==> src/rtl/forwarding_hazard_ctrl_pkg.sv <==
// rtl/forwarding_hazard_ctrl_pkg.sv - shared encodings for the forwarding/hazard controller
package forwarding_hazard_ctrl_pkg;

  localparam int REG_AW_DEF = 4;

  localparam logic [1:0] FWD_REGFILE = 2'b00;
  localparam logic [1:0] FWD_WB      = 2'b01;
  localparam logic [1:0] FWD_RET     = 2'b10;

  typedef enum logic {
    ST_RUN   = 1'b0,
    ST_STALL = 1'b1
  } state_e;

endpackage

==> src/rtl/forwarding_hazard_ctrl_fwd_operand_cmp.sv <==
// rtl/forwarding_hazard_ctrl_fwd_operand_cmp.sv - per-operand match against EX/WB producers
module fwd_operand_cmp
  import forwarding_hazard_ctrl_pkg::*;
#(
  parameter int REG_AW   = REG_AW_DEF,
  parameter bit ZERO_REG = 1'b1
) (
  input  logic [REG_AW-1:0] src,
  input  logic              used,
  input  logic              ex_v,
  input  logic              ex_wr,
  input  logic              ex_ld,
  input  logic [REG_AW-1:0] ex_dest,
  input  logic              wb_v,
  input  logic              wb_wr,
  input  logic [REG_AW-1:0] wb_dest,
  output logic [1:0]        sel,
  output logic              load_hit
);

  logic src_zero;
  logic match_ex;
  logic match_wb;

  assign src_zero = ZERO_REG && (src == '0);
  assign match_ex = used && ex_v && ex_wr && (src == ex_dest) && !src_zero;
  assign match_wb = used && wb_v && wb_wr && (src == wb_dest) && !src_zero;
  assign load_hit = match_ex && ex_ld;

  // The EX producer is younger than the WB one, so it wins.
  always_comb begin
    sel = FWD_REGFILE;
    if (match_ex) begin
      sel = FWD_WB;
    end else if (match_wb) begin
      sel = FWD_RET;
    end
  end

endmodule

==> src/rtl/forwarding_hazard_ctrl.sv <==
// rtl/forwarding_hazard_ctrl.sv - in-flight dest tracking, operand forwarding selects and load-use stall
module forwarding_hazard_ctrl
  import forwarding_hazard_ctrl_pkg::*;
#(
  parameter int REG_AW     = REG_AW_DEF,
  parameter int LOAD_STALL = 1,
  parameter bit ZERO_REG   = 1'b1,
  parameter int CNT_W      = 16
) (
  input  logic              clk,
  input  logic              rst_n,
  input  logic              id_valid,
  input  logic [REG_AW-1:0] id_src_a,
  input  logic              id_src_a_used,
  input  logic [REG_AW-1:0] id_src_b,
  input  logic              id_src_b_used,
  input  logic [REG_AW-1:0] id_dest,
  input  logic              id_wr_en,
  input  logic              id_is_load,
  input  logic              flush,
  output logic [1:0]        fwd_sel_a,
  output logic [1:0]        fwd_sel_b,
  output logic              stall_if_id,
  output logic              bubble_ex,
  output logic [REG_AW-1:0] ex_dest,
  output logic [REG_AW-1:0] wb_dest,
  output logic [CNT_W-1:0]  stall_cycles
);

  localparam logic [2:0] STALL_RELOAD = 3'(LOAD_STALL - 1);

  logic              ex_v_q, ex_v_d;
  logic [REG_AW-1:0] ex_dest_q, ex_dest_d;
  logic              ex_wr_q, ex_wr_d;
  logic              ex_ld_q, ex_ld_d;
  logic              wb_v_q, wb_v_d;
  logic [REG_AW-1:0] wb_dest_q, wb_dest_d;
  logic              wb_wr_q, wb_wr_d;
  logic [1:0]        fwd_sel_a_q, fwd_sel_a_d;
  logic [1:0]        fwd_sel_b_q, fwd_sel_b_d;
  state_e            state_q, state_d;
  logic [2:0]        cnt_q, cnt_d;
  logic [CNT_W-1:0]  stall_cycles_q, stall_cycles_d;

  logic [1:0] sel_a, sel_b;
  logic       hit_a, hit_b;
  logic       hazard;
  logic       id_go;

  fwd_operand_cmp #(.REG_AW(REG_AW), .ZERO_REG(ZERO_REG)) u_cmp_a (
    .src(id_src_a), .used(id_src_a_used),
    .ex_v(ex_v_q), .ex_wr(ex_wr_q), .ex_ld(ex_ld_q), .ex_dest(ex_dest_q),
    .wb_v(wb_v_q), .wb_wr(wb_wr_q), .wb_dest(wb_dest_q),
    .sel(sel_a), .load_hit(hit_a)
  );

  fwd_operand_cmp #(.REG_AW(REG_AW), .ZERO_REG(ZERO_REG)) u_cmp_b (
    .src(id_src_b), .used(id_src_b_used),
    .ex_v(ex_v_q), .ex_wr(ex_wr_q), .ex_ld(ex_ld_q), .ex_dest(ex_dest_q),
    .wb_v(wb_v_q), .wb_wr(wb_wr_q), .wb_dest(wb_dest_q),
    .sel(sel_b), .load_hit(hit_b)
  );

  // Both operands hitting the same load still yield a single stall sequence.
  assign hazard = id_valid && !flush && (hit_a || hit_b);

  always_ff @(posedge clk or negedge rst_n) begin
    if (!rst_n) begin
      state_q <= ST_RUN;
      cnt_q   <= '0;
    end else begin
      state_q <= state_d;
      cnt_q   <= cnt_d;
    end
  end

  always_comb begin
    state_d = state_q;
    cnt_d   = cnt_q;
    if (flush) begin
      state_d = ST_RUN;
      cnt_d   = '0;
    end else begin
      case (state_q)
        ST_RUN: begin
          if (hazard && (LOAD_STALL > 1)) begin
            state_d = ST_STALL;
            cnt_d   = STALL_RELOAD;
          end
        end
        ST_STALL: begin
          cnt_d = cnt_q - 3'd1;
          if (cnt_q == 3'd1) begin
            state_d = ST_RUN;
          end
        end
        default: begin
          state_d = ST_RUN;
          cnt_d   = '0;
        end
      endcase
    end
  end

  always_comb begin
    stall_if_id = 1'b0;
    if (!flush) begin
      case (state_q)
        ST_RUN:   stall_if_id = hazard;
        ST_STALL: stall_if_id = 1'b1;
        default:  stall_if_id = 1'b0;
      endcase
    end
  end

  assign id_go = id_valid && !flush && !stall_if_id;

  // Invalid entries carry dest 0 so ex_dest/wb_dest read 0 for bubbles.
  always_comb begin
    ex_v_d      = id_go;
    ex_dest_d   = id_go ? id_dest : '0;
    ex_wr_d     = id_go && id_wr_en;
    ex_ld_d     = id_go && id_is_load;
    wb_v_d      = ex_v_q;
    wb_dest_d   = ex_dest_q;
    wb_wr_d     = ex_wr_q;
    fwd_sel_a_d = id_go ? sel_a : FWD_REGFILE;
    fwd_sel_b_d = id_go ? sel_b : FWD_REGFILE;
    stall_cycles_d = stall_cycles_q;
    if (stall_if_id && (stall_cycles_q != {CNT_W{1'b1}})) begin
      stall_cycles_d = stall_cycles_q + CNT_W'(1);
    end
  end

  always_ff @(posedge clk or negedge rst_n) begin
    if (!rst_n) begin
      ex_v_q         <= 1'b0;
      ex_dest_q      <= '0;
      ex_wr_q        <= 1'b0;
      ex_ld_q        <= 1'b0;
      wb_v_q         <= 1'b0;
      wb_dest_q      <= '0;
      wb_wr_q        <= 1'b0;
      fwd_sel_a_q    <= FWD_REGFILE;
      fwd_sel_b_q    <= FWD_REGFILE;
      stall_cycles_q <= '0;
    end else begin
      ex_v_q         <= ex_v_d;
      ex_dest_q      <= ex_dest_d;
      ex_wr_q        <= ex_wr_d;
      ex_ld_q        <= ex_ld_d;
      wb_v_q         <= wb_v_d;
      wb_dest_q      <= wb_dest_d;
      wb_wr_q        <= wb_wr_d;
      fwd_sel_a_q    <= fwd_sel_a_d;
      fwd_sel_b_q    <= fwd_sel_b_d;
      stall_cycles_q <= stall_cycles_d;
    end
  end

  assign fwd_sel_a    = fwd_sel_a_q;
  assign fwd_sel_b    = fwd_sel_b_q;
  assign bubble_ex    = !ex_v_q;
  assign ex_dest      = ex_dest_q;
  assign wb_dest      = wb_dest_q;
  assign stall_cycles = stall_cycles_q;

endmodule

==> config.mk <==
export PLATFORM = ihp-sg13g2
export DESIGN_NAME = forwarding_hazard_ctrl
export DESIGN_NICKNAME = d
export VERILOG_FILES = /design/src/rtl/forwarding_hazard_ctrl_pkg.sv /design/src/rtl/forwarding_hazard_ctrl_fwd_operand_cmp.sv /design/src/rtl/forwarding_hazard_ctrl.sv
export SDC_FILE = /design/constraint.sdc
export NUM_CORES = 1
export LEC_CHECK = 0
export BUFFER_PORTS_ARGS = -buffer_cell sg13g2_buf_4
export CORE_ASPECT_RATIO = 0.8
export CORE_MARGIN = 22
export CORE_UTILIZATION = 40
export DETAILED_ROUTE_END_ITERATION = 10
export PLACE_DENSITY = 0.65
export SKIP_CTS_REPAIR_TIMING = 1
export SLEW_MARGIN = 20
export SYNTH_ARGS = -nofsm -noshare
export SYNTH_HDL_FRONTEND = slang
export SYNTH_SLANG_ARGS = --single-unit
==> constraint.sdc <==
create_clock -name clk -period 1 [get_ports clk]
set_input_delay 0.05 -clock clk [delete_from_list [all_inputs] [get_ports clk]]
set_output_delay 0.05 -clock clk [all_outputs]
set_load 0.01 [all_outputs]
==> impl_metrics.tcl, run 1 <==
set metrics [dict create \
    status "complete, but fails checks" \
    violations "negative setup slack" \
    via_per_inst 4.99 \
    yosysWarningCount 1 \
    grt_overflow 0 \
    start_util_pct 40.9 \
    clock_sinks 37 \
    finalSetupViolCount 28 \
    ys_seq_area_share_pct 55.3 \
    critPathBufInv 3 \
    clk_pin_slew_ps 40 \
    path_cells "inv_1 > a221oi_1 > and4_1 > or2_2 > buf_1 > a21oi_2 > nor2_2 > buf_4" \
    placed_cells 277 \
    power_mw 2.94 \
    drive_above_1_share_pct 31.0 \
    final_nets 322 \
    synth.net_count 186 \
    max_stage_delay_ps 220 \
    drc_errors 0 \
    worstMarginPinSlew_ps 224 \
    power_density_nw_per_um2 609 \
    fillers 432 \
    htree_num_levels 3 \
    cp_top_family "simple AND/OR/NAND/NOR gates" \
    yosys_register_bits 37 \
    dieArea_sq_um 18100 \
    min_path_type "primary input to async pin" \
    diodes 0 \
    grt_pass1_vias 1639 \
    critPathKind "flop to output port" \
    power_leakage_nw 230 \
    gr-usage-all-layers_pct 5.14 \
    cts-root-buf "buf_4" \
    num_vias 1526 \
    avgSynthCellArea_sq_um 19.7 \
    place_hpwl_microns 5310 \
    finClkSkew_ps 12.6 \
    netlist-cell-type-count 30 \
    area_growth_pct 47.5 \
    wirelength_microns 6650 \
    fp-row-count 21 \
    cp.required_ps 950 \
    die_w_microns 145 \
    cap_viol_max_count 0 \
    wl_metal3_microns 2640 \
    worst_hold_slack_ps 29.2 \
    coreArea_sq_um 8000 \
    gp_congestion 0.515 \
    drv_slew 0 \
    pre_cts_ws_ps -193 \
    pin_count 50 \
    first_pass_iters 4 \
    cts_max_path_buffers 2 \
    rsz0062_at_grt "yes" \
    numCtsBuffers 9 \
    io_buffer_count 49 \
    regArea_sq_um 1830 \
    stdcell_count 306 \
    routed-wl-metal4_microns 61 \
    grt_max_degree 9 \
    multiInputGateArea_sq_um 1400 \
    wire_per_inst_microns 21.7 \
    antenna_found_initial 0 \
    critPathSlowestCell "and4_1" \
    cts_tree "built" \
    min_period_ps 1310 \
    hold_viol_final 0 \
    nWellTaps 0 \
    irDropWorstVdd_v 0.00463 \
    synthesis.instances 166 \
    drt_first_iter_violations 46 \
    start_kind "flop" \
    worstPathMaxFanout 4 \
    grt_pass1_wl_microns 10400 \
    wl_metal2_microns 3940 \
    slew_headroom_pct 91.0 \
    antenna_left 0 \
    period_share_pct 131 \
    end_kind "output port" \
    fin_ws_ps -315 \
    fmaxAchievable_mhz 761 \
    netlist_area_sq_um 3270 \
    worstPathArrival_ps 1260 \
    drv_fanout 0 \
    die_h_microns 125 \
    clock_latency_ps 230 \
]
-- registers in the layout, indices dropped and copies added, names as in the netlist --
name and count:
ex_dest 4, fwd_sel_b 2, stall_cycles 16, state_q 1
ex_v_q 1, wb_v_q 1, wb_wr_q 1, ex_ld_q 1
ex_wr_q 1, wb_dest 4, cnt_q 3, fwd_sel_a 2
-- cell families (layout without fill, tap and decap cells) --
| kind of cell | count (synthesis) | after routing | share of synthesized area (%) |
|---|---|---|---|
| AND/OR/NAND/NOR | 74 | 74 | 23.2 |
| AO/OA/AOI/OAI | 10 | 10 | 3.65 |
| buffers and inverters | 13 | 153 | 3.38 |
| flip-flops | 37 | 37 | 55.3 |
| multiplexers | 2 | 2 | 1.16 |
| XOR/XNOR | 30 | 30 | 13.3 |
-- final timing paths --
| kind | startpoint | end | slack, ps | depth (start not counted) |
|---|---|---|---|---|
| setup reg to reg | ex_dest[3] | stall_cycles[6] | -220 | 8 |
| setup / recovery | ex_dest[3] | stall_if_id | -310 | 8 |
| min in group clk | flush | state_q | 140 | 4 |
| hold / removal | rst_n | stall_cycles[6] | 30 | 1 |
| hold reg to reg | ex_wr_q | wb_wr_q | 200 | 0 |
| max in group asynchronous | rst_n | fwd_sel_b[1] | 680 | 2 |
-- metrics by stage --
stage / TNS (ps) / instance area [sq um] / utilization, %
floorplan: -1970 / 3340 / -
global placement: -3950 / 4460 / 55.7
detailed placement: -4240 / 4460 / 55.7
CTS: -4810 / 4630 / 57.8
global route: -7180 / 4830 / 60.4
finish: -4520 / 4830 / 60.4
-- worst reg2reg max path: stages, from the launching register on --
cell and delay [ps]:
dfrbpq_2 200, inv_1 40, a221oi_1 170, and4_1 220
buf_1 90, nor3_2 70, buf_2 100, nor3_2 100
xor2_1 110
-- where the power goes --
part	switching, mW	total [mW]	internal, mW
logic	0.0860	0.204	0.118
clock network	0.338	0.709	0.372
registers	0.0123	2.03	2.02
total	0.436	2.94	2.51
-- cell usage after synthesis (all sizes together) --
master | n | area (sq um)
a21oi | 3 | 32.7
a221oi | 3 | 43.5
a22oi | 4 | 43.4
and2 | 14 | 127
and3 | 3 | 38.1
and4 | 6 | 88.9
buf | 4 | 61.7
dfrbpq | 37 | 1810
inv | 9 | 49.0
mux2 | 2 | 38.1
nand2 | 5 | 36.3
nand2b | 3 | 27.2
nand3 | 6 | 54.4
nand3b | 4 | 50.8
nand4 | 6 | 65.3
nor2 | 12 | 87.1
nor2b | 3 | 30.8
nor3 | 7 | 78.0
nor4 | 4 | 65.3
or2 | 1 | 9.07
xnor2 | 21 | 305
xor2 | 9 | 131
-- per-layer routing --
layer / vias to the layer above / GRT usage (%) / share of wire, %
Metal1: 882 / - / -
Metal2: 627 / 13.8 / 59
Metal3: 17 / 7.56 / 40
Metal4: 0 / 0 / 0.92
Metal5: - / 0 / 0
-- cell usage in the layout, fill, tap and decap left out, types with 4 or more instances in the layout --
cell type,synthesis,layout
a22oi_1,4,4
and2_1,14,14
and4_1,5,5
buf_1,0,69
buf_2,1,6
buf_4,2,58
dfrbpq_1,37,25
dfrbpq_2,0,12
dlygate4sd3_1,0,7
inv_1,9,12
nand2_1,5,5
nand3_1,6,6
nand3b_1,4,4
nand4_1,6,6
nor2_1,12,6
nor2_2,0,6
nor3_2,2,4
xnor2_1,21,21
xor2_1,9,9
-- final cells by class --
| cell class | instances | share of cell area [%] |
|---|---|---|
| sequential | 37 | 38.0 |
| multi-input combinational | 116 | 28.9 |
| timing repair buffer | 129 | 28.6 |
| clock buffer | 12 | 3.16 |
| inverter | 9 | 1.01 |
| clock inverter | 3 | 0.338 |
(Power assumes the default switching activity.)
==> run 2, diff against run 1 <==
--- a/config.mk
+++ b/config.mk
@@ -10,7 +10,7 @@
 export CORE_MARGIN = 22
 export CORE_UTILIZATION = 40
 export DETAILED_ROUTE_END_ITERATION = 10
-export PLACE_DENSITY = 0.65
+export PLACE_DENSITY = 0.63
 export SKIP_CTS_REPAIR_TIMING = 1
 export SLEW_MARGIN = 20
 export SYNTH_ARGS = -nofsm -noshare
==> constraint.sdc (replaced) <==
create_clock -name clk -period 1.25 [get_ports clk]
set_input_delay 0.0625 -clock clk [delete_from_list [all_inputs] [get_ports clk]]
set_output_delay 0.0625 -clock clk [all_outputs]
set_load 0.01 [all_outputs]
==> run 2 against run 1 <==
  * The flow still finishes with violations (negative setup slack)
  * Highest routed layer unchanged
  * Sequential power fell by 20%
  * First-iteration DRC count unchanged
  * Non-clock buffer count is 26 lower
  * Sequential share of layout area grew 1.5 points
  * Critical path depth decreased by 1
  * Largest cell class unchanged
  * Register-to-register slack gained 200 ps
  * Wire length is essentially flat
  * Flip-flop and latch count did not move
  * Combinational power fell by 27%
  * Count of clock-buffer cells in the layout down 3
==> impl_metrics.tcl, run 2 (synthesis results as in run 1) <==
set metrics [dict create \
    numCtsBuffers 9 \
    antenna_found_initial 0 \
    largest_reg_flops 16 \
    grt_pass1_vias 1570 \
    dieArea_sq_um 18100 \
    hold_viol_final 0 \
    drv_slew 0 \
    period_share_pct 104 \
    num_vias 1482 \
    nWellTaps 0 \
    cts-root-buf "buf_4" \
    cts_tree "built" \
    status "complete, but fails checks" \
    start_util_pct 40.9 \
    start_kind "flop" \
    worstPathArrival_ps 1230 \
    finClkSkew_ps 3.80 \
    final_nets 296 \
    placed_cells 246 \
    wirelength_microns 6640 \
    grt_max_degree 9 \
    io_buffer_count 49 \
    final_common_cell "buf_4" \
    diodes 0 \
    end_kind "output port" \
    gp_congestion 0.515 \
    worstMarginPinSlew_ps 223 \
    die_w_microns 145 \
    worst_hold_slack_ps 14.0 \
    clock_latency_ps 220 \
    fp-row-count 21 \
    drive_above_1_share_pct 30.3 \
    die_h_microns 125 \
    grt_overflow 0 \
    first_pass_iters 4 \
    violations "negative setup slack" \
    worstPathMaxFanout 5 \
    fin_area_sq_um 4600 \
    regToRegSetupSlack_ps -20 \
    cap_viol_max_count 0 \
    area_growth_pct 40.6 \
    grt_pass1_wl_microns 10300 \
    drv_fanout 0 \
    pin_count 50 \
    fillers 420 \
    slew_headroom_pct 91.1 \
    power_leakage_nw 244 \
    stdcell_count 277 \
    fin_ws_ps -44.0 \
    irDropWorstVdd_v 0.00684 \
    fmaxAchievable_mhz 773 \
    htree_num_levels 3 \
    drc_errors 0 \
    cp.required_ps 1190 \
    antenna_left 0 \
    min_path_type "primary input to flop" \
    cts_max_path_buffers 2 \
    clock_sinks 37 \
    wire_per_inst_microns 24.0 \
    rsz0062_at_grt "yes" \
    power_density_nw_per_um2 500 \
    coreArea_sq_um 8000 \
    finalSetupViolCount 3 \
    clk_pin_slew_ps 40 \
    placed_area_sq_um 4190 \
    place_hpwl_microns 5360 \
    min_period_ps 1290 \
    via_per_inst 5.35 \
    gr-usage-all-layers_pct 5.10 \
    final_cell_mix "59 x buf_4, 42 x buf_1, 34 x dfrbpq_1, 21 x xnor2_1, 14 x and2_1" \
    pre_cts_ws_ps -21.9 \
    critPathKind "flop to output port" \
    drt_first_iter_violations 46 \
    final_core_util_pct 57.6 \
]
[run 2: area by class of cell]
cell class / instances / area, sq um / share of cell area, %
Clock buffer: 9 / 131 / 2.84
Inverter: 9 / 49.0 / 1.06
Sequential cell: 37 / 1820 / 39.5
Multi-Input combinational cell: 116 / 1400 / 30.3
Timing Repair Buffer: 103 / 1200 / 26.0
Clock inverter: 3 / 16.3 / 0.355
[run 2: report_power, final]
group | total (mW) | switching (mW) | internal [mW]
Clock | 0.529 | 0.258 | 0.270
Combinational | 0.149 | 0.0644 | 0.0845
Sequential | 1.62 | 0.0114 | 1.61
[run 2: path summary, 6_finish.rpt]
kind                             from         endpoint  cells after the start
min reg2reg                   ex_wr_q          wb_wr_q                      0
max in group asynchronous       rst_n  stall_cycles[2]                      2
min in group asynchronous       rst_n           wb_v_q                      2
min                             flush         cnt_q[2]                      2
max                        ex_dest[0]      stall_if_id                      7
max reg2reg                ex_dest[0]  stall_cycles[1]                      8
[run 2: per-layer routing]
metal,up-vias,GRT usage (%),routed length (microns)
Metal3,20,7.31,2560
Metal2,636,14.0,3980
Metal5,-,0,0
Metal4,0,0,102
Metal1,826,-,-
[run 2: worst max-delay path, cell delays in order, from the launching register on]
cell      delay [ps]
dfrbpq_2         210
xnor2_1          100
nand3_1          120
nor4_2           190
or2_2            160
a21oi_2           70
nor2_2            60
buf_4             90
[run 2: metrics by stage]
stage               TNS (ps)  power, mW
finish                 -63.7       2.30
global placement       -41.0       1.77
detailed placement     -77.5       1.77
CTS                     -387       2.30
floorplan                  0       1.68
global route            -631       2.37
==> run 3, diff against run 2 <==
--- a/config.mk
+++ b/config.mk
@@ -5,9 +5,10 @@
 export SDC_FILE = /design/constraint.sdc
 export NUM_CORES = 1
 export LEC_CHECK = 0
+export ABC_CLOCK_PERIOD_IN_PS = 1250
 export BUFFER_PORTS_ARGS = -buffer_cell sg13g2_buf_4
 export CORE_ASPECT_RATIO = 0.8
-export CORE_MARGIN = 22
+export CORE_MARGIN = 20
 export CORE_UTILIZATION = 40
 export DETAILED_ROUTE_END_ITERATION = 10
 export PLACE_DENSITY = 0.63
==> run 3 against run 2 <==
  * The flow still finishes with violations (negative setup slack)
  * Sequential share of layout area rose by 0.70 points
  * Non-clock buffer count fell by 8
  * Power rose by 0.42%
  * Global-route usage rose by 0.74 points
  * Largest power group unchanged
==> impl_metrics.tcl, run 3 (synthesis results as in run 1) <==
set metrics [dict create \
    grt_pass1_wl_microns 10600 \
    wirelength_microns 6890 \
    clock_sinks 37 \
    drv_fanout 0 \
    regToRegSetupSlack_ps 20 \
    htree_num_levels 3 \
    power_density_nw_per_um2 509 \
    hold_viol_final 0 \
    clock_latency_ps 230 \
    gp_congestion 0.494 \
    final_common_cell "buf_4" \
    grt_overflow 0 \
    clk_pin_slew_ps 40 \
    grt_pass1_vias 1582 \
    cts_tree "built" \
    pin_count 50 \
    slew_headroom_pct 91.1 \
    min_period_ps 1270 \
    finClkSkew_ps 6.36 \
    grt-busiest-layer "Metal2" \
    cts_max_path_buffers 2 \
    reg2reg_to "ex_dest[1]" \
    coreArea_sq_um 7620 \
    worstPathArrival_ps 1200 \
    io_buffer_count 49 \
    rsz0062_at_grt "yes" \
    drive_above_1_share_pct 32.0 \
    cp.required_ps 1190 \
    cap_viol_max_count 0 \
    place_hpwl_microns 5500 \
    via_per_inst 5.57 \
    first_pass_iters 4 \
    drv_slew 0 \
    violations "negative setup slack" \
    wire_per_inst_microns 25.6 \
    drt_first_iter_violations 59 \
    metal3_usage_pct 8.03 \
    grt_max_degree 9 \
    diodes 0 \
    dieArea_sq_um 17100 \
    fp-row-count 20 \
    period_share_pct 101 \
    nWellTaps 0 \
    placed_area_sq_um 4150 \
    end_kind "output port" \
    area_growth_pct 38.6 \
    final_cell_mix "58 x buf_4, 31 x dfrbpq_1, 31 x buf_1, 21 x xnor2_1, 14 x and2_1" \
    use_metal4_pct 0 \
    start_kind "flop" \
    timing.rr.start "ex_dest[0]" \
    fin_area_sq_um 4540 \
    cts-root-buf "buf_4" \
    fin_ws_ps -15.8 \
    num_vias 1497 \
    finalSetupViolCount 1 \
    power_leakage_nw 227 \
    start_util_pct 43.0 \
    numCtsBuffers 9 \
    worstPathMaxFanout 4 \
    pre_cts_ws_ps -114 \
    status "complete, but fails checks" \
    gr-usage-all-layers_pct 5.84 \
    die_w_microns 141 \
    critPathKind "flop to output port" \
    power_mw 2.31 \
    min_path_type "primary input to async pin" \
    largest_reg_flops 16 \
    drc_errors 0 \
    antenna_left 0 \
    fmaxAchievable_mhz 790 \
    antenna_found_initial 0 \
    die_h_microns 121 \
    irDropWorstVdd_v 0.00535 \
    use_metal2_pct 16.5 \
    worstMarginPinSlew_ps 223 \
    reg2regPathDepth 8 \
    final_nets 288 \
]
## run 3: final cells by class
class | instances | area (sq um)
fillers | 394 | 3080
flip-flops and latches | 37 | 1820
multi-input cells | 116 | 1380
repair buffers | 95 | 1140
clock buffers | 9 | 131
inverters | 9 | 49.0
clock inverters | 3 | 16.3
## run 3: where the power goes
group / internal (mW) / switching [mW]
clock: 0.270 / 0.269
sequential: 1.61 / 0.0106
combinational: 0.0839 / 0.0644
## run 3: critical path: stages (launching register included)
cell and delay, ps:
dfrbpq_2 200, xor2_1 100, a221oi_1 110, and4_1 210, or2_2 130, a21oi_2 70
nor2_2 80, buf_8 80
## run 3: worst max path at each step
stage	from	to	slack, ps	cells after the start
2_1_floorplan	stall_cycles[0]	stall_cycles[13]	90	6
3_3_place_gp	ex_dest[0]	stall_cycles[7]	-20	7
3_5_place_dp	ex_dest[0]	stall_cycles[7]	-110	7
4_1_cts	ex_dest[0]	stall_if_id	-170	7
5_1_grt	ex_dest[0]	stall_if_id	-100	7
6_report	ex_dest[0]	stall_if_id	-20	7
## run 3: metal layers
metal	routed length, microns	vias to the layer above
Metal4	117	0
Metal5	0	-
Metal1	-	808
Metal3	2730	27
Metal2	4040	662
## run 3: per-stage QoR
step	utilization, %	setup TNS, ps	hold slack, ps	std cells
after floorplan	-	0	118	166
after global placement	54.5	-34.1	202	241
after detailed placement	54.5	-827	205	241
after CTS	56.5	-1140	-31.2	253
after global routing	59.5	-677	20.9	269
final	59.5	-15.8	39.5	269
